<file path="config.mk">
export PLATFORM = asap7
export DESIGN_NAME = ps2_rx_ctrl_flat
export DESIGN_NICKNAME = d
export VERILOG_FILES = /design/src/rtl/ps2_pkg.sv /design/src/rtl/ps2_rx_ctrl_if.sv /design/src/rtl/ps2_sync_edge.sv /design/src/rtl/ps2_rx_ctrl.sv /design/src/flat_wrapper.sv
export SDC_FILE = /design/constraint.sdc
export NUM_CORES = 1
export LEC_CHECK = 0
export ABC_AREA = 1
export BUFFER_PORTS_ARGS = -buffer_cell BUFx2_ASAP7_75t_R
export CAP_MARGIN = 5
export CORE_MARGIN = 1
export CORE_UTILIZATION = 35
export CORNER = TC
export DETAILED_ROUTE_END_ITERATION = 12
export SLEW_MARGIN = 20
export SYNTH_ARGS = -nofsm -noshare
export SYNTH_HDL_FRONTEND = slang
export SYNTH_SLANG_ARGS = --single-unit
</file>
<file path="constraint.sdc">
# times in ps, capacitances in fF
create_clock -name clk -period 260 [get_ports clk]
set_clock_uncertainty 10 [all_clocks]
set_input_delay 52 -clock clk [delete_from_list [all_inputs] [get_ports clk]]
set_output_delay 52 -clock clk [all_outputs]
set_load 10 [all_outputs]
</file>
<file path="src/rtl/ps2_pkg.sv">
// ps2_pkg: shared constants, frame state encoding and helpers for the
// PS/2 receive controller.
// Ports: none (package).
package ps2_pkg;

  localparam logic [7:0] PS2_PREFIX_EXT = 8'hE0;
  localparam logic [7:0] PS2_PREFIX_BRK = 8'hF0;
  localparam int         PS2_FRAME_BITS = 11;
  // start + parity + stop surround the data bits
  localparam int         PS2_DATA_BITS  = PS2_FRAME_BITS - 3;

  typedef enum logic [1:0] {
    IDLE   = 2'd0,
    DATA   = 2'd1,
    PARITY = 2'd2,
    STOP   = 2'd3
  } frame_state_t;

  // PS/2 uses odd parity: data bits plus parity bit hold an odd number of ones
  function automatic logic odd_parity_ok(input logic [7:0] d, input logic p);
    return ^{d, p};
  endfunction

endpackage

</file>
<file path="src/rtl/ps2_rx_ctrl_if.sv">
// ps2_rx_ctrl_if: scan-code event channel (valid/ready holding register).
// Signals: code[7:0], code_ext, code_brk, code_valid from the controller;
//          code_ready from the consumer.
interface ps2_rx_ctrl_if;
  logic [7:0] code;
  logic       code_ext;
  logic       code_brk;
  logic       code_valid;
  logic       code_ready;

  modport master (output code, code_ext, code_brk, code_valid, input code_ready);
  modport slave  (input code, code_ext, code_brk, code_valid, output code_ready);
endinterface

</file>
<file path="src/rtl/ps2_sync_edge.sv">
// ps2_sync_edge: 2-FF synchronisers for the raw PS/2 clock and data lines
// plus a registered falling-edge detector on the synced clock.
// Ports: clk, rst (sync, active-high), kbclk/kbdata (async pins),
//        fe (one-cycle falling-edge strobe), data (synced data aligned to fe).
module ps2_sync_edge (
  input  logic clk,
  input  logic rst,
  input  logic kbclk,
  input  logic kbdata,
  output logic fe,
  output logic data
);

  logic clk_s1, clk_s2, clk_prev;
  logic dat_s1, dat_s2;

  // data is registered alongside fe so the sampled bit lines up with the strobe
  always_ff @(posedge clk) begin
    if (rst) begin
      clk_s1   <= 1'b0;
      clk_s2   <= 1'b0;
      clk_prev <= 1'b0;
      dat_s1   <= 1'b0;
      dat_s2   <= 1'b0;
      fe       <= 1'b0;
      data     <= 1'b0;
    end else begin
      clk_s1   <= kbclk;
      clk_s2   <= clk_s1;
      clk_prev <= clk_s2;
      dat_s1   <= kbdata;
      dat_s2   <= dat_s1;
      fe       <= clk_prev & ~clk_s2;
      data     <= dat_s2;
    end
  end

endmodule

</file>
<file path="src/rtl/ps2_rx_ctrl.sv">
// ps2_rx_ctrl: host-side PS/2 keyboard receiver. Frames 11-bit packets with
// start/parity/stop checks and an inter-edge watchdog, folds E0/F0 prefixes
// into single events and presents them through a valid/ready holding register.
// Ports: clk, rst (sync, active-high), kbclk/kbdata (raw pins),
//        evt (event channel, master side), frame_err (error pulse),
//        overrun (dropped-event pulse), busy (frame in progress).
//
// state  | meaning
// IDLE   | waiting for a start bit (fe with data 0)
// DATA   | shifting in 8 data bits, LSB first
// PARITY | waiting for the parity bit
// STOP   | waiting for the stop bit, then check and emit
module ps2_rx_ctrl
  import ps2_pkg::*;
#(
  parameter int TIMEOUT_CYCLES = 50000
) (
  input  logic            clk,
  input  logic            rst,
  input  logic            kbclk,
  input  logic            kbdata,
  ps2_rx_ctrl_if.master   evt,
  output logic            frame_err,
  output logic            overrun,
  output logic            busy
);

  localparam int            CW      = $clog2(TIMEOUT_CYCLES);
  localparam logic [CW-1:0] TO_LAST = CW'(TIMEOUT_CYCLES - 1);
  localparam logic [2:0]    BIT_LAST = 3'(PS2_DATA_BITS - 1);

  logic fe, kd;

  ps2_sync_edge u_sync (
    .clk    (clk),
    .rst    (rst),
    .kbclk  (kbclk),
    .kbdata (kbdata),
    .fe     (fe),
    .data   (kd)
  );

  frame_state_t  state, state_n;
  logic [2:0]    bit_cnt;
  logic [7:0]    shreg;
  logic          par_bit;
  logic [CW-1:0] to_cnt;
  logic          ext_f, brk_f;
  logic          byte_emit, stop_err, to_hit, evt_new;

  always_comb begin
    state_n   = state;
    byte_emit = 1'b0;
    stop_err  = 1'b0;
    to_hit    = 1'b0;
    case (state)
      IDLE:   if (fe && !kd) state_n = DATA;
      DATA:   if (fe && bit_cnt == BIT_LAST) state_n = PARITY;
      PARITY: if (fe) state_n = STOP;
      STOP: begin
        if (fe) begin
          state_n = IDLE;
          if (kd && odd_parity_ok(shreg, par_bit)) byte_emit = 1'b1;
          else                                     stop_err  = 1'b1;
        end
      end
      default: state_n = IDLE;
    endcase
    // watchdog: an fe in the same cycle wins over the timeout
    if (state != IDLE && !fe && to_cnt == TO_LAST) begin
      to_hit  = 1'b1;
      state_n = IDLE;
    end
  end

  assign evt_new = byte_emit && shreg != PS2_PREFIX_EXT && shreg != PS2_PREFIX_BRK;
  assign busy    = (state != IDLE);

  always_ff @(posedge clk) begin
    if (rst) begin
      state     <= IDLE;
      bit_cnt   <= 3'd0;
      shreg     <= 8'd0;
      par_bit   <= 1'b0;
      to_cnt    <= '0;
      frame_err <= 1'b0;
    end else begin
      state     <= state_n;
      frame_err <= stop_err | to_hit;
      if (fe) begin
        case (state)
          IDLE:   bit_cnt <= 3'd0;
          DATA: begin
            shreg   <= {kd, shreg[7:1]};
            bit_cnt <= bit_cnt + 3'd1;
          end
          PARITY: par_bit <= kd;
          default: ;
        endcase
      end
      if (state == IDLE || fe)  to_cnt <= '0;
      else if (to_cnt != TO_LAST) to_cnt <= to_cnt + CW'(1);
    end
  end

  // prefix flags survive frame errors and timeouts; only a real event clears them
  always_ff @(posedge clk) begin
    if (rst) begin
      ext_f <= 1'b0;
      brk_f <= 1'b0;
    end else if (byte_emit) begin
      if (shreg == PS2_PREFIX_EXT)      ext_f <= 1'b1;
      else if (shreg == PS2_PREFIX_BRK) brk_f <= 1'b1;
      else begin
        ext_f <= 1'b0;
        brk_f <= 1'b0;
      end
    end
  end

  always_ff @(posedge clk) begin
    if (rst) begin
      evt.code       <= 8'd0;
      evt.code_ext   <= 1'b0;
      evt.code_brk   <= 1'b0;
      evt.code_valid <= 1'b0;
      overrun        <= 1'b0;
    end else begin
      overrun <= 1'b0;
      if (evt_new) begin
        if (!evt.code_valid || evt.code_ready) begin
          evt.code       <= shreg;
          evt.code_ext   <= ext_f;
          evt.code_brk   <= brk_f;
          evt.code_valid <= 1'b1;
        end else begin
          overrun <= 1'b1;
        end
      end else if (evt.code_ready) begin
        evt.code_valid <= 1'b0;
      end
    end
  end

endmodule
</file>
<file path="src/flat_wrapper.sv">
// flat-port wrapper written by rule: the top's interface ports become plain ports
module ps2_rx_ctrl_flat import ps2_pkg::*;
#(
  parameter int TIMEOUT_CYCLES = 50000
)
  (clk, rst, kbclk, kbdata, frame_err, overrun, busy, evt_code, evt_code_ext, evt_code_brk, evt_code_valid, evt_code_ready);
  ps2_rx_ctrl_if evt_i ();
  input  logic clk;
  input  logic rst;
  input  logic kbclk;
  input  logic kbdata;
  output logic frame_err;
  output logic overrun;
  output logic busy;
  output wire logic [$bits(evt_i.code)-1:0] evt_code;
  output wire logic [$bits(evt_i.code_ext)-1:0] evt_code_ext;
  output wire logic [$bits(evt_i.code_brk)-1:0] evt_code_brk;
  output wire logic [$bits(evt_i.code_valid)-1:0] evt_code_valid;
  input wire logic [$bits(evt_i.code_ready)-1:0] evt_code_ready;
  assign evt_code = evt_i.code;
  assign evt_code_ext = evt_i.code_ext;
  assign evt_code_brk = evt_i.code_brk;
  assign evt_code_valid = evt_i.code_valid;
  assign evt_i.code_ready = evt_code_ready;
  ps2_rx_ctrl #(.TIMEOUT_CYCLES(TIMEOUT_CYCLES)) u_core (.clk(clk), .rst(rst), .kbclk(kbclk), .kbdata(kbdata), .evt(evt_i), .frame_err(frame_err), .overrun(overrun), .busy(busy));
endmodule
</file>
* Word level (Yosys, flattened, before mapping)
Cells that the tools add are included.
Word-level totals: word-level logic and storage cells 91, output and inout port bits 14, register bits 52, input bits 5
Cells by class: bitwise gates (word level) 5, equality and inequality tests 16, add/subtract/negate cells 2, reductions and logical operators 28, muxes and demuxes 20
Operator list (count):
- $add 16x1->16 const B | 1
- $eq 16x16->1 const B | 1
- $eq 8x8->1 const B | 2
- $ne 16x16->1 const B | 1
- $ne 8x8->1 const B | 2
- $mux 1 | 14
- $reduce_and 2->1 | 7
- $reduce_xor 9->1 | 1
- $mux 2 | 4
- $pmux 2 s4 | 1
- $logic_and 1x1->1 | 7
- $ne 2x1->1 const B | 3
- $ne 2x2->1 const B | 3
- $pmux 3 s2 | 1
- $reduce_bool 2->1 | 3
- $reduce_or 2->1 | 3
- $eq 2x2->1 const B | 2
- $reduce_and 4->1 | 1
- $add 3x1->3 const B | 1
- $eq 3x3->1 const B | 1
- $logic_not 1->1 | 3
- $not 1->1 | 3
- $eq 2x1->1 const B | 1
- $logic_not 2->1 | 1
- 3 further kinds | 4

* Longest topological paths before layout
Gate-level depths: netlist of the first run.
depth after elaboration 9, depth in mapped cells 10, mapped depth without buffers 10

* Modules after synthesis
From an unflattened synthesis of the first run, not the netlist that was laid out.
Unflattened totals: cell total of the unflattened synthesis 290, area total of the unflattened synthesis 39.220 sq um
Modules (own cells, without submodules):
- ps2_rx_ctrl | times used 1, cells each 270, sequential area each 13.122 sq um, area an instance 35.531 sq um
- ps2_sync_edge | times used 1, cells each 20, sequential area each 2.041 sq um, area an instance 3.689 sq um

* Worst setup path after synthesis of the first run
OpenSTA, ideal clock, no wires.
path type reg-to-reg, from reg u_core.shreg[3], to reg u_core.evt.code[1] (netlist name), setup time 21.5 ps, arrival time 269.2 ps, cell stages (with the launch flop) 10, path buffers 1, path slack -40.7 ps, period minus slack after synthesis 300.7 ps, data required time 228.5 ps, cell sequence DFFHQNx1 INVx1 OR5x1 INVx1 AND3x1 INVx1 NAND3x2 BUFx12f OAI21x1 AOI21x1
On the way: word-level cells in the longest chain between the ends 8, elaborated cells on any way between the ends 10, classes of those cells eq/ne (2); mux (3); reduce/logical (5)
RTL lines:
- start, declared | RTL line ps2_rx_ctrl.sv:45 | logic [7:0] shreg;
- start signal, assigned | RTL line ps2_rx_ctrl.sv:94 | shreg <= {kd, shreg[7:1]};
- $reduce_xor 9->1 | RTL line ps2_pkg.sv:21 | return ^{d, p};
- $logic_and 1x1->1 | RTL line ps2_rx_ctrl.sv:63 | if (kd && odd_parity_ok(shreg, par_bit)) byte_emit = 1'b1;
- $mux 1 | RTL line ps2_rx_ctrl.sv:63
- $mux 1 | RTL line ps2_rx_ctrl.sv:61 | if (fe) begin
- $mux 1 | RTL line ps2_rx_ctrl.sv:56 | case (state)
- $logic_and 1x1->1 | RTL line ps2_rx_ctrl.sv:76 | assign evt_new = byte_emit && shreg != PS2_PREFIX_EXT && shreg != PS2_PREFIX_BRK;
- $logic_and 1x1->1 * | RTL line ps2_rx_ctrl.sv:76
- $reduce_and 2->1 (no source line) *
Mark *: on every way between the ends. The rest lies on a longest branch, timed or not. A chain may end at the register's enable or synchronous reset.

* Worst setup path after layout of the first run
from reg u_core.shreg[3], to reg u_core.evt.code[7] (netlist name)
On the way: word-level cells in the longest chain between the ends 8, elaborated cells on any way between the ends 10, classes of those cells eq/ne (2); mux (3); reduce/logical (5)
RTL lines (RTL line):
- $reduce_xor 9->1 | ps2_pkg.sv:21
- $logic_and 1x1->1 | ps2_rx_ctrl.sv:63
- $mux 1 | ps2_rx_ctrl.sv:63
- $mux 1 | ps2_rx_ctrl.sv:61
- $mux 1 | ps2_rx_ctrl.sv:56
- $logic_and 1x1->1 | ps2_rx_ctrl.sv:76
- $logic_and 1x1->1 * | ps2_rx_ctrl.sv:76
- $reduce_and 2->1 (no source line) *
Marked as above.

==> out/qor.csv, run 1 <==
stage,metric,value,unit
sta,relSlewSlack,0.7525,
hold_path,min_path_type,in2reg,
routing,wl_m3,329,µm
sta,finalCritPeriodShare,1.205,
pwr,total_leakage_power,0.05120,µW
floorplanning,die_w,12.55,µm
sta,worst_pin_slew,79.19,ps
pwr,power_frac_seq,0.657,
place,gp_congestion,0.4959,
floorplanning,io-pin-count,19,
critical_path,crit_path_frequent_cell,OAI21x1,
cells_and_area,multi_input_area,20.30,µm²
routing,viasPerCell,5.634,
yosys,synth_area_leaders,"DFFHQNx1, INVx1, AOI21x1, NAND2x1, OA21x2",
yosys,synth_top_area_frac,0.3889,
pwr,clkPwrFrac,0.309,
critical_path,critPathMaxFanout,5,
routing,wl_per_cell,1.435,µm
routing,first_pass_iters,2,
grt,grt_pass1_vias,2607,
pwr,intPower,275.6,µW
critical_path,critical_path_required,292,ps
clock_tree,ctsLongestPathBuffers,2,
pwr,switchingPower,83.74,µW
pwr,max-vdd-ir-drop,0.002793,V
pwr,p_sw_frac,0.2330,
clock_tree,cts_tree,built,
yosys,yosys_warnings,1,
grt,grt_pass1_wl,1121,µm
cells_and_area,regArea,15.16,µm²
sta,finalSetupViolations,28,
cells_and_area,layout_commonest_cell,INVx1,
cells_and_area,design_area,48.01,µm²
pwr,p_comb_frac,0.033,
clock_tree,h-tree-depth,2,
critical_path,crit_path_max_incr_delay,75,ps
grt,track_usage,0.05240,
critical_path,critPathSlowestCell,DFFHQNx1,
yosys,synth_nets,311,
routing,vias,2552,
grt,grt_max_degree,20,
sta,hold_viol_final,0,
clock_tree,clock_sinks,52,
place,hpwlAfterDp,480.5,µm
cells_and_area,area_delta_synth_final,23.15,%
sta,drv_slew,0,
pwr,finalPower,359.4,µW
yosys,synth.avg_cell_area,0.1274,µm²
sta,rsz0062_at_grt,yes,
routing,m4_length,28,µm
status,status,"finished, violations left",
cells_and_area,nets,381,
critical_path,path_class,reg2reg,
yosys,syn_inst,306,
floorplanning,die_y,12.55,µm
critical_path,cp-end-kind,flop,
routing,first_iter_violations,28,
pwr,powerDensity,7485,mW/mm²
sta,period_needed,313.4,ps
routing,postRouteAntennaNets,0,
clock_tree,cts_root_buffer,BUFx2,
grt,grt_overflow,0,
status,failed_checks,negative setup slack,
routing,wl,650,µm
clock_tree,cts-buffers-inserted,5,
yosys,ys_ff_latch,52,
routing,drcViolationCount,0,
place,placed_area,45.17,µm²
clock_tree,clkTransAtPathRegs,49,ps
place,io_buffers,18,
critical_path,arrival,345,ps
critical_path,start_kind,flop,
sta,fin_tns_setup,-855.5,ps
cells_and_area,drive_gt1_frac,0.3740,
clock_tree,clk_latency,59,ps
cells_and_area,layout_common_cells,"INVx1, DFFHQNx1, BUFx3",
yosys,synth_area,38.99,µm²
yosys,ys_types,34,
floorplanning,core-area,107.5,µm²
floorplanning,fp.dieArea,157.6,µm²
sta,max_freq,3191,MHz
routing,wl_m2,275,µm
critical_path,crit_path_cell_trace,XOR2x2 -> NOR2x1 -> OAI21x1 -> NAND2x1 -> OAI21x1 -> NOR3x2 -> NAND3x2 -> BUFx6f -> OAI21x1 -> AOI21x1,
cells_and_area,num_antenna_cells,0,
floorplanning,core.rowCount,38,
flow_run,cap_violations,0,
sta,final.setup.worst_slack,-53.40,ps
yosys,synth_seq_area_share,0.3889,
floorplanning,start_util,0.3627,
yosys,yosys.area.top_type,DFFHQNx1,
cells_and_area,fillCellCount,547,
-- critical path: cells and delay by family, from the launching register on --
kind / cells / cell delay [ps]
flip-flops: 1 / 75
XOR/XNOR: 1 / 50
AO/OA/AOI/OAI: 4 / 63
AND/OR/NAND/NOR: 4 / 72
buffers and inverters: 1 / 24
-- metal layers --
layer,global-route usage,part of all wire,vias up
M3,0.1092,0.51,65
M6,0,0,0
M1,-,-,1106
M4,0.01504,0.043,22
M7,0,0,-
M5,0.01527,0.025,0
M2,0.1147,0.42,1359
-- synth_stat cells --
cell type  count
AND2x2         7
AND3x1        19
AND3x2         1
AND3x4         2
AND4x1         3
AND5x1         1
AO21x1         5
AO21x2         1
AO22x1         1
AOI21x1       18
BUFx12f        1
BUFx2          6
BUFx3          1
BUFx4          1
BUFx6f         1
DFFHQNx1      52
INVx1         61
INVx2          5
NAND2x1       24
NAND2x2        2
NAND3x1       12
NAND3x2        1
NOR2x1        17
NOR2x2         1
NOR3x2         2
OA211x2        5
OA21x2        20
OAI21x1       17
OR3x1          6
OR4x1          3
OR5x1          2
XNOR2x1        2
XOR2x1         3
XOR2x2         3
-- flip-flops by register name, indices dropped and copies added (netlist names) --
signal and count:
u_core.to_cnt 16, u_core.evt.code 8, u_core.shreg 8, u_core.bit_cnt 3, u_core.state 2, u_core.brk_f 1, u_core.evt.code_brk 1, u_core.evt.code_ext 1
u_core.evt.code_valid 1, u_core.ext_f 1, u_core.frame_err 1, u_core.overrun 1, u_core.par_bit 1, u_core.u_sync.clk_prev 1, u_core.u_sync.clk_s1 1, u_core.u_sync.clk_s2 1
u_core.u_sync.dat_s1 1, u_core.u_sync.dat_s2 1, u_core.u_sync.data 1, u_core.u_sync.fe 1
-- power by group through the flow --
stage               registers, µW  clock network (µW)  logic (µW)
global placement              247                   0        10.8
detailed placement            247                   0        10.8
floorplan                     247                   0        8.15
global route                  236                 121        12.6
CTS                           236                 114        11.7
finish                        236                 111        11.9
-- kinds of logic (layout without fill, tap and decap cells) --
kind of cell | Yosys count | count (layout) | share of synthesized area
and+or+nand+nor | 103 | 103 | 0.2846
buffers and inverters | 76 | 147 | 0.1025
AOI/OAI and AO/OA | 67 | 67 | 0.1892
DFF | 52 | 52 | 0.3889
xor gates and xnor gates | 8 | 8 | 0.03478
-- final cells by class --
class / count / area share
inverters: 66 / 0.06316
well taps: 76 / 0.04616
clock buffers: 7 / 0.01245
repair buffers: 73 / 0.1382
flip-flops and latches: 52 / 0.3158
clock inverters: 1 / 0.001518
multi-input cells: 178 / 0.4227
-- path summary, 6_finish.rpt --
| kind | slack, ps | startpoint | end | cells past startpoint |
|---|---|---|---|---|
| setup reg to reg | -53 | u_core.shreg[3]$_SDFFE_PP0P_ | u_core.evt.code[7]$_SDFFE_PP0P_ | 10 |
| hold reg to reg | 37 | u_core.u_sync.clk_s2$_SDFF_PP0_ | u_core.u_sync.clk_prev$_SDFF_PP0_ | 1 |
| hold / removal | 12 | kbdata | u_core.u_sync.dat_s1$_SDFF_PP0_ | 3 |
| setup / recovery | -53 | u_core.shreg[3]$_SDFFE_PP0P_ | u_core.evt.code[7]$_SDFFE_PP0P_ | 10 |
-- what timing repair did --
item | CTS | global route
gates resized for setup | 14 | 8
pin swaps | 8 | 13
hold buffers | 2 | 0
endpoints found under the hold margin | 2 | 0
setup buffers | 5 | 7
endpoints found under the setup margin | 28 | 28
gates cloned | 1 | 0
-- per-stage QoR --
step / cells / hold WS, ps / setup WS [ps] / utilization
detailed placement: 430 / 39.30 / -42.89 / 0.4202
finish: 453 / 11.94 / -53.40 / 0.4467
global placement: 430 / 39.73 / -40.74 / 0.4202
CTS: 446 / 9.944 / -51.22 / 0.4384
global route: 453 / 5.512 / -64.01 / 0.4467
floorplan: 306 / 38.35 / -40.48 / -
No activity file was read; power rests on OpenSTA's default activity.
==> run 2: changes to the inputs <==
--- a/config.mk
+++ b/config.mk
@@ -8,6 +8,7 @@
 export ABC_AREA = 1
 export BUFFER_PORTS_ARGS = -buffer_cell BUFx2_ASAP7_75t_R
 export CAP_MARGIN = 5
+export CORE_ASPECT_RATIO = 0.9
 export CORE_MARGIN = 1
 export CORE_UTILIZATION = 35
 export CORNER = TC
==> out/qor.csv, run 2 (synthesis gave the netlist of run 1 again) <==
stage,metric,value,unit,change
critical_path,path_class,reg2reg,,
place,gp_congestion,0.5058,,+2.0%
sta,hold_viol_final,0,,unchanged
cells_and_area,fillCellCount,543,,-0.73%
cells_and_area,layout_common_cells,"INVx1, DFFHQNx1, BUFx3",,
routing,viasPerCell,5.713,,+1.4%
place,dp.cells,421,,-2.1%
sta,holdWs,13.63,ps,+1.683 ps
clock_tree,clk_latency,60,ps,about the same
floorplanning,core-area,107.6,µm²,+0.11%
critical_path,start_kind,flop,,
place,hpwlAfterDp,475.1,µm,-1.1%
cells_and_area,num_antenna_cells,0,,unchanged
grt,grt_overflow,0,,unchanged
grt,grt_pass1_vias,2415,,-7.4%
routing,wl_per_cell,1.391,µm,-3.1%
floorplanning,die_y,12.01,µm,-4.3%
cells_and_area,layout_commonest_cell,INVx1,,
hold_path,min_path_type,in2reg,,
clock_tree,cts-buffers-inserted,5,,unchanged
critical_path,r2r-end,u_core.evt.code[2]$_SDFFE_PP0P_,,
place,place_worst_setup_slack,-45.24,ps,-2.358 ps
clock_tree,clock_sinks,52,,unchanged
cells_and_area,nets,375,,-1.6%
sta,worst_pin_slew,124.7,ps,+45.50 ps
status,status,"finished, violations left",,
grt,grt_max_degree,20,,unchanged
cells_and_area,regMostFlops,u_core.to_cnt,,
sta,max_freq,3241,MHz,+1.6%
critical_path,r2r_slack,-49,ps,+5 ps
sta,finalCritPeriodShare,1.187,,-0.01854
critical_path,arrival,345,ps,about the same
routing,postRouteAntennaNets,0,,unchanged
routing,first_pass_iters,2,,unchanged
cells_and_area,design_area,47.98,µm²,about the same
place,placed_area,44.56,µm²,-1.4%
critical_path,critPathCapture,u_core.evt.code[2]$_SDFFE_PP0P_,,
cells_and_area,area_delta_synth_final,23.07,%,about the same
critical_path,reg2regPathDepth,11,,+1
critical_path,critical_path_required,296,ps,+5 ps
sta,final.setup.worst_slack,-48.58,ps,+4.822 ps
critical_path,cp-end-kind,flop,,
routing,vias,2531,,-0.82%
floorplanning,io-pin-count,19,,unchanged
sta,fin_tns_setup,-770.1,ps,+85.34 ps
grt,grt_pass1_wl,1045,µm,-6.8%
cells_and_area,largest_reg_flops,16,,unchanged
grt,track_usage,0.04826,,-0.004137
floorplanning,core.rowCount,36,,-5.3%
sta,drv_slew,0,,unchanged
critical_path,critPathMaxFanout,7,,+2
clock_tree,cts_tree,built,,
pwr,powerDensity,9252,mW/mm²,+24%
cells_and_area,top_regs,"u_core.to_cnt: 16 flops, u_core.evt.code: 8 flops, u_core.shreg: 8 flops",,
cells_and_area,instances_no_fill,443,,-2.2%
sta,relSlewSlack,0.6103,,-0.1422
routing,first_iter_violations,31,,+11%
status,failed_checks,negative setup slack,,
pwr,max-vdd-ir-drop,0.003220,V,+15%
routing,wl,616,µm,-5.2%
cells_and_area,drive_gt1_frac,0.3558,,-0.01821
floorplanning,die_w,13.13,µm,+4.5%
sta,finalSetupViolations,22,,-21%
flow_run,cap_violations,0,,unchanged
sta,period_needed,308.6,ps,-4.822 ps
clock_tree,clkTransAtPathRegs,31,ps,-17 ps
sta,rsz0062_at_grt,yes,,
floorplanning,start_util,0.3623,,-0.0003910
pwr,total_leakage_power,0.05097,µW,-0.45%
clock_tree,cts_root_buffer,BUFx4,,
critical_path,crit-reg2reg-launch,u_core.shreg[3]$_SDFFE_PP0P_,,
floorplanning,fp.dieArea,157.7,µm²,about the same
critical_path,cp-startpoint,u_core.shreg[3]$_SDFFE_PP0P_,,
place,io_buffers,18,,unchanged
routing,drcViolationCount,0,,unchanged
clock_tree,ctsLongestPathBuffers,2,,unchanged
clock_tree,h-tree-depth,2,,unchanged
-- run 2: cell count changes in the layout (fill, tap and decap cells not counted) --
cell | previous run | this run
BUFx2 | 24 | 19
BUFx24 | 0 | 2
BUFx3 | 45 | 40
BUFx4 | 0 | 5
BUFx4f | 2 | 1
BUFx6f | 9 | 7
INVx1 | 56 | 57
INVx2 | 10 | 8
INVx5 | 0 | 1
NAND2x1 | 21 | 23
NAND2x2 | 5 | 3
-- run 2: cell type report --
class | count | area (µm²) | area share
sequential | 52 | 15.16 | 0.3160
inverter | 66 | 3.033 | 0.06320
multi-input combinational | 178 | 20.18 | 0.4205
clock buffer | 7 | 1.385 | 0.02887
clock inverter | 1 | 0.1021 | 0.002127
tap | 72 | 2.100 | 0.04376
timing repair buffer | 67 | 6.022 | 0.1255
-- run 2: worst min path at each step --
stage                                          from                         endpoint  slack [ps]  cells after the start
floorplan           u_core.u_sync.clk_s1$_SDFF_PP0_  u_core.u_sync.clk_s2$_SDFF_PP0_          38                      1
global placement    u_core.u_sync.dat_s1$_SDFF_PP0_  u_core.u_sync.dat_s2$_SDFF_PP0_          39                      1
detailed placement  u_core.u_sync.clk_s1$_SDFF_PP0_  u_core.u_sync.clk_s2$_SDFF_PP0_          40                      1
CTS                                           kbclk  u_core.u_sync.clk_s1$_SDFF_PP0_          13                      3
global route                                 kbdata  u_core.u_sync.dat_s1$_SDFF_PP0_          11                      3
finish                                        kbclk  u_core.u_sync.clk_s1$_SDFF_PP0_          14                      3
-- run 2: metal layers --
metal,global-route usage,vias up,wire length (µm)
M7,0,-,0
M6,0,0,0
M5,0.01281,0,15
M4,0.01504,18,30
M3,0.08668,57,280
M2,0.1218,1360,289
M1,-,1096,-
-- run 2: power by group --
group | total (µW) | internal [µW] | switching (µW)
clock | 195 | 114 | 81.5
combinational | 11.8 | 4.87 | 6.92
sequential | 237 | 236 | 0.692
total | 444 | 355 | 89.1
-- run 2: worst max-delay path, cell delays in order (launching register included) --
cell and delay, ps:
DFFHQNx1 70, XOR2x2 50, BUFx3 21, NAND2x1 10, AOI21x1 14, NOR2x1 13, AOI21x1 18, NAND3x1 19
NOR3x2 16, BUFx6f 25, NAND3x1 13, AOI21x1 14
-- run 2: metrics by stage --
step | utilization | total power, µW
global route | 0.4459 | 452.9
finish | 0.4459 | 443.9
detailed placement | 0.4141 | 258.2
global placement | 0.4141 | 258.1
floorplan | - | 255.6
CTS | 0.4378 | 445.9
-- run 2: repair_timing --
action                                  CTS  global route
hold buffers                              2             0
hold endpoints to repair                  2             0
pin swaps                                 4             6
gates cloned                              0             1
setup buffers                             5             6
endpoints found under the setup margin   27            28
resized for setup                        11             9
==> run 3: changes to the inputs <==
--- a/config.mk
+++ b/config.mk
@@ -5,7 +5,6 @@
 export SDC_FILE = /design/constraint.sdc
 export NUM_CORES = 1
 export LEC_CHECK = 0
-export ABC_AREA = 1
 export BUFFER_PORTS_ARGS = -buffer_cell BUFx2_ASAP7_75t_R
 export CAP_MARGIN = 5
 export CORE_ASPECT_RATIO = 0.9
==> out/qor.csv, run 3 <==
stage,metric,value,unit,change
status,status,"finished, violations left",,
status,failed_checks,negative setup slack,,
floorplanning,fp.dieArea,140.2,µm²,-11%
clock_tree,cts_root_buffer,BUFx2,,
grt,grt_pass1_vias,2017,,-16%
yosys,synth_seq_area_share,0.4475,,+0.05857
yosys,postSynth.asyncResetShare,0,,unchanged
place,hpwlAfterDp,396,µm,-17%
clock_tree,ctsLongestPathBuffers,2,,unchanged
hold_path,hp-start,kbdata,,
place,placed_area,40.17,µm²,-9.8%
yosys,yosys.area.top_type,DFFHQNx1,,
place,gp_congestion,0.5630,,+11%
grt,track_usage,0.04947,,+0.001215
sta,holdWs,10.18,ps,-3.452 ps
routing,vias,2238,,-12%
yosys,syn_inst,244,,-20%
cells_and_area,drive_gt1_frac,0.4045,,+0.04874
yosys,synth_common_cells,"DFFHQNx1, INVx1, AND3x1",,
clock_tree,clk_latency,59,ps,about the same
routing,postRouteAntennaNets,0,,unchanged
sta,max_freq,3332,MHz,+2.8%
critical_path,critical_path_required,293,ps,-3 ps
critical_path,path_buf_inv,1,,-1
pwr,switchingPower,81.93,µW,-8.1%
yosys,synth.most_common_cell,DFFHQNx1,,
sta,final.setup.worst_slack,-40.13,ps,+8.449 ps
place,place_worst_setup_slack,-32.50,ps,+12.74 ps
routing,viasPerCell,5.936,,+3.9%
cells_and_area,num_antenna_cells,0,,unchanged
cells_and_area,layout_commonest_cell,DFFHQNx1,,
clock_tree,h-tree-depth,2,,unchanged
critical_path,cp_top_family,XOR/XNOR gates,,
pwr,max-vdd-ir-drop,0.002682,V,-17%
routing,drcViolationCount,0,,unchanged
cells_and_area,design_area,42.17,µm²,-12%
cells_and_area,nets,313,,-17%
critical_path,crit_path_frequent_cell,XNOR2x2,,
grt,grt_pass1_wl,897,µm,-14%
clock_tree,cts_tree,built,,
place,io_buffers,18,,unchanged
yosys,ys_types,25,,-26%
sta,rsz0062_at_grt,yes,,
cells_and_area,regMostFlops,u_core.to_cnt,,
floorplanning,core-area,94.68,µm²,-12%
critical_path,crit_path_max_incr_delay,64,ps,-7 ps
floorplanning,die_y,11.33,µm,-5.7%
sta,relSlewSlack,0.7698,,+0.1595
sta,drv_slew,0,,unchanged
critical_path,start_kind,flop,,
yosys,yosys_warnings,1,,unchanged
critical_path,critPathMaxFanout,10,,+3
cells_and_area,largest_reg_flops,16,,unchanged
cells_and_area,regArea,15.16,µm²,unchanged
sta,hold_viol_final,0,,unchanged
pwr,intPower,275.4,µW,-22%
cells_and_area,final_util,0.4453,,-0.0006010
critical_path,cp-end-kind,flop,,
flow_run,cap_violations,0,,unchanged
critical_path,path_class,reg2reg,,
sta,period_needed,300.1,ps,-8.449 ps
pwr,power_frac_seq,0.661,,+0.128
yosys,synth_nets,249,,-20%
critical_path,cp-startpoint,u_core.shreg[2]$_SDFFE_PP0P_,,
floorplanning,io-pin-count,19,,unchanged
yosys,ys_ff_latch,52,,unchanged
cells_and_area,layout_common_cells,"DFFHQNx1, BUFx3, INVx1",,
floorplanning,core.rowCount,34,,-5.6%
grt,grt_max_degree,23,,+15%
pwr,p_sw_frac,0.2292,,+0.02842
critical_path,arrival,333,ps,-12 ps
pwr,total_leakage_power,0.04562,µW,-11%
routing,wl_per_cell,1.448,µm,+4.2%
cells_and_area,top_regs,"u_core.to_cnt: 16 flops, u_core.evt.code: 8 flops, u_core.shreg: 8 flops",,
critical_path,crit-reg2reg-launch,u_core.shreg[2]$_SDFFE_PP0P_,,
yosys,synth_top_area_frac,0.4475,,+0.05857
clock_tree,clock_sinks,52,,unchanged
routing,wl,546,µm,-11%
yosys,synth_area_leaders,"DFFHQNx1, AOI221x1, AND3x1, NAND2x1, OA211x2",,
routing,first_iter_violations,49,,+58%
yosys,synth.avg_cell_area,0.1389,µm²,+9.0%
yosys,synth_area,33.88,µm²,-13%
hold_path,min_path_type,in2reg,,
pwr,clkPwrFrac,0.308,,-0.132
cells_and_area,fillCellCount,477,,-12%
clock_tree,clkTransAtPathRegs,46,ps,+14 ps
cells_and_area,area_delta_synth_final,24.44,%,
sta,finalCritPeriodShare,1.154,,-0.03250
pwr,p_comb_frac,0.031,,+0.004
critical_path,crit_path_cell_trace,XNOR2x2 -> XNOR2x2 -> XNOR2x2 -> XNOR2x2 -> OR3x1 -> BUFx6f -> AOI221x1,,
cells_and_area,multi_input_area,16.53,µm²,-18%
yosys,synth_flop_cell,DFFHQNx1,,
pwr,powerDensity,8476,mW/mm²,-8.4%
floorplanning,start_util,0.3579,,-0.004465
critical_path,critPathSlowestCell,DFFHQNx1,,
grt,grt_overflow,0,,unchanged
floorplanning,die_w,12.37,µm,-5.7%
routing,first_pass_iters,4,,+2
sta,finalSetupViolations,22,,unchanged
clock_tree,cts-buffers-inserted,5,,unchanged
sta,worst_pin_slew,73.66,ps,-51.04 ps
-- run 3: worst paths after layout --
kind                            slack [ps]                              end  depth (start not counted)
worst max-delay path                   -40  u_core.evt.code[6]$_SDFFE_PP0P_                          7
worst min register to register          36  u_core.u_sync.clk_s2$_SDFF_PP0_                          1
worst min-delay path                    10  u_core.u_sync.dat_s1$_SDFF_PP0_                          3
worst max register to register         -40  u_core.evt.code[6]$_SDFFE_PP0P_                          7
-- run 3: layout make-up --
type,instances,share of cell area
clock buffer,7,0.01418
clock inverter,1,0.001729
tap,68,0.04703
inverter,31,0.03216
multi-input combinational,147,0.3921
timing repair buffer,71,0.1532
sequential,52,0.3596
-- run 3: worst register-to-register path: stages (launching register included) --
cell and delay [ps]:
DFFHQNx1 64, XNOR2x2 33, XNOR2x2 35, XNOR2x2 29, XNOR2x2 40, OR3x1 32
BUFx6f 24, AOI221x1 20
-- run 3: logic make-up after synthesis --
kind of cell    share of synthesized area
buf+inv                           0.07315
xor+xnor                          0.05680
simple gates                       0.2423
compound gates                     0.1803
flops                              0.4475
-- run 3: what timing repair did --
action,in CTS,in global routing
pin swaps,9,6
hold buffers,2,0
setup buffers,7,3
endpoints found under the setup margin,25,26
resized for setup,4,4
gates cloned,0,0
hold endpoints to repair,2,0
-- run 3: per-layer routing --
layer | vias to the layer above | track usage | wire length [µm] | part of all wire
M1 | 959 | - | - | -
M2 | 1202 | 0.1239 | 262 | 0.48
M7 | - | 0 | 0 | 0
M4 | 13 | 0.01616 | 35 | 0.064
M3 | 64 | 0.08789 | 237 | 0.43
M5 | 0 | 0.01481 | 11 | 0.020
M6 | 0 | 0 | 0 | 0
-- run 3: per-stage QoR --
stage / power (µW) / instances / setup TNS (ps)
floorplan: 253.9 / 244 / -698.0
global placement: 257.3 / 357 / -513.7
detailed placement: 257.4 / 357 / -541.6
CTS: 358.9 / 374 / -679.5
global route: 366.7 / 377 / -851.2
finish: 357.4 / 377 / -662.6
-- run 3: power by group through the flow --
stage	clock network, µW	registers, µW	logic (µW)
2_1_floorplan	0	247	6.64
3_3_place_gp	0	247	10.0
3_5_place_dp	0	247	10.1
5_1_grt	119	236	11.6
6_report	110	236	11.0
4_1_cts	112	236	10.9
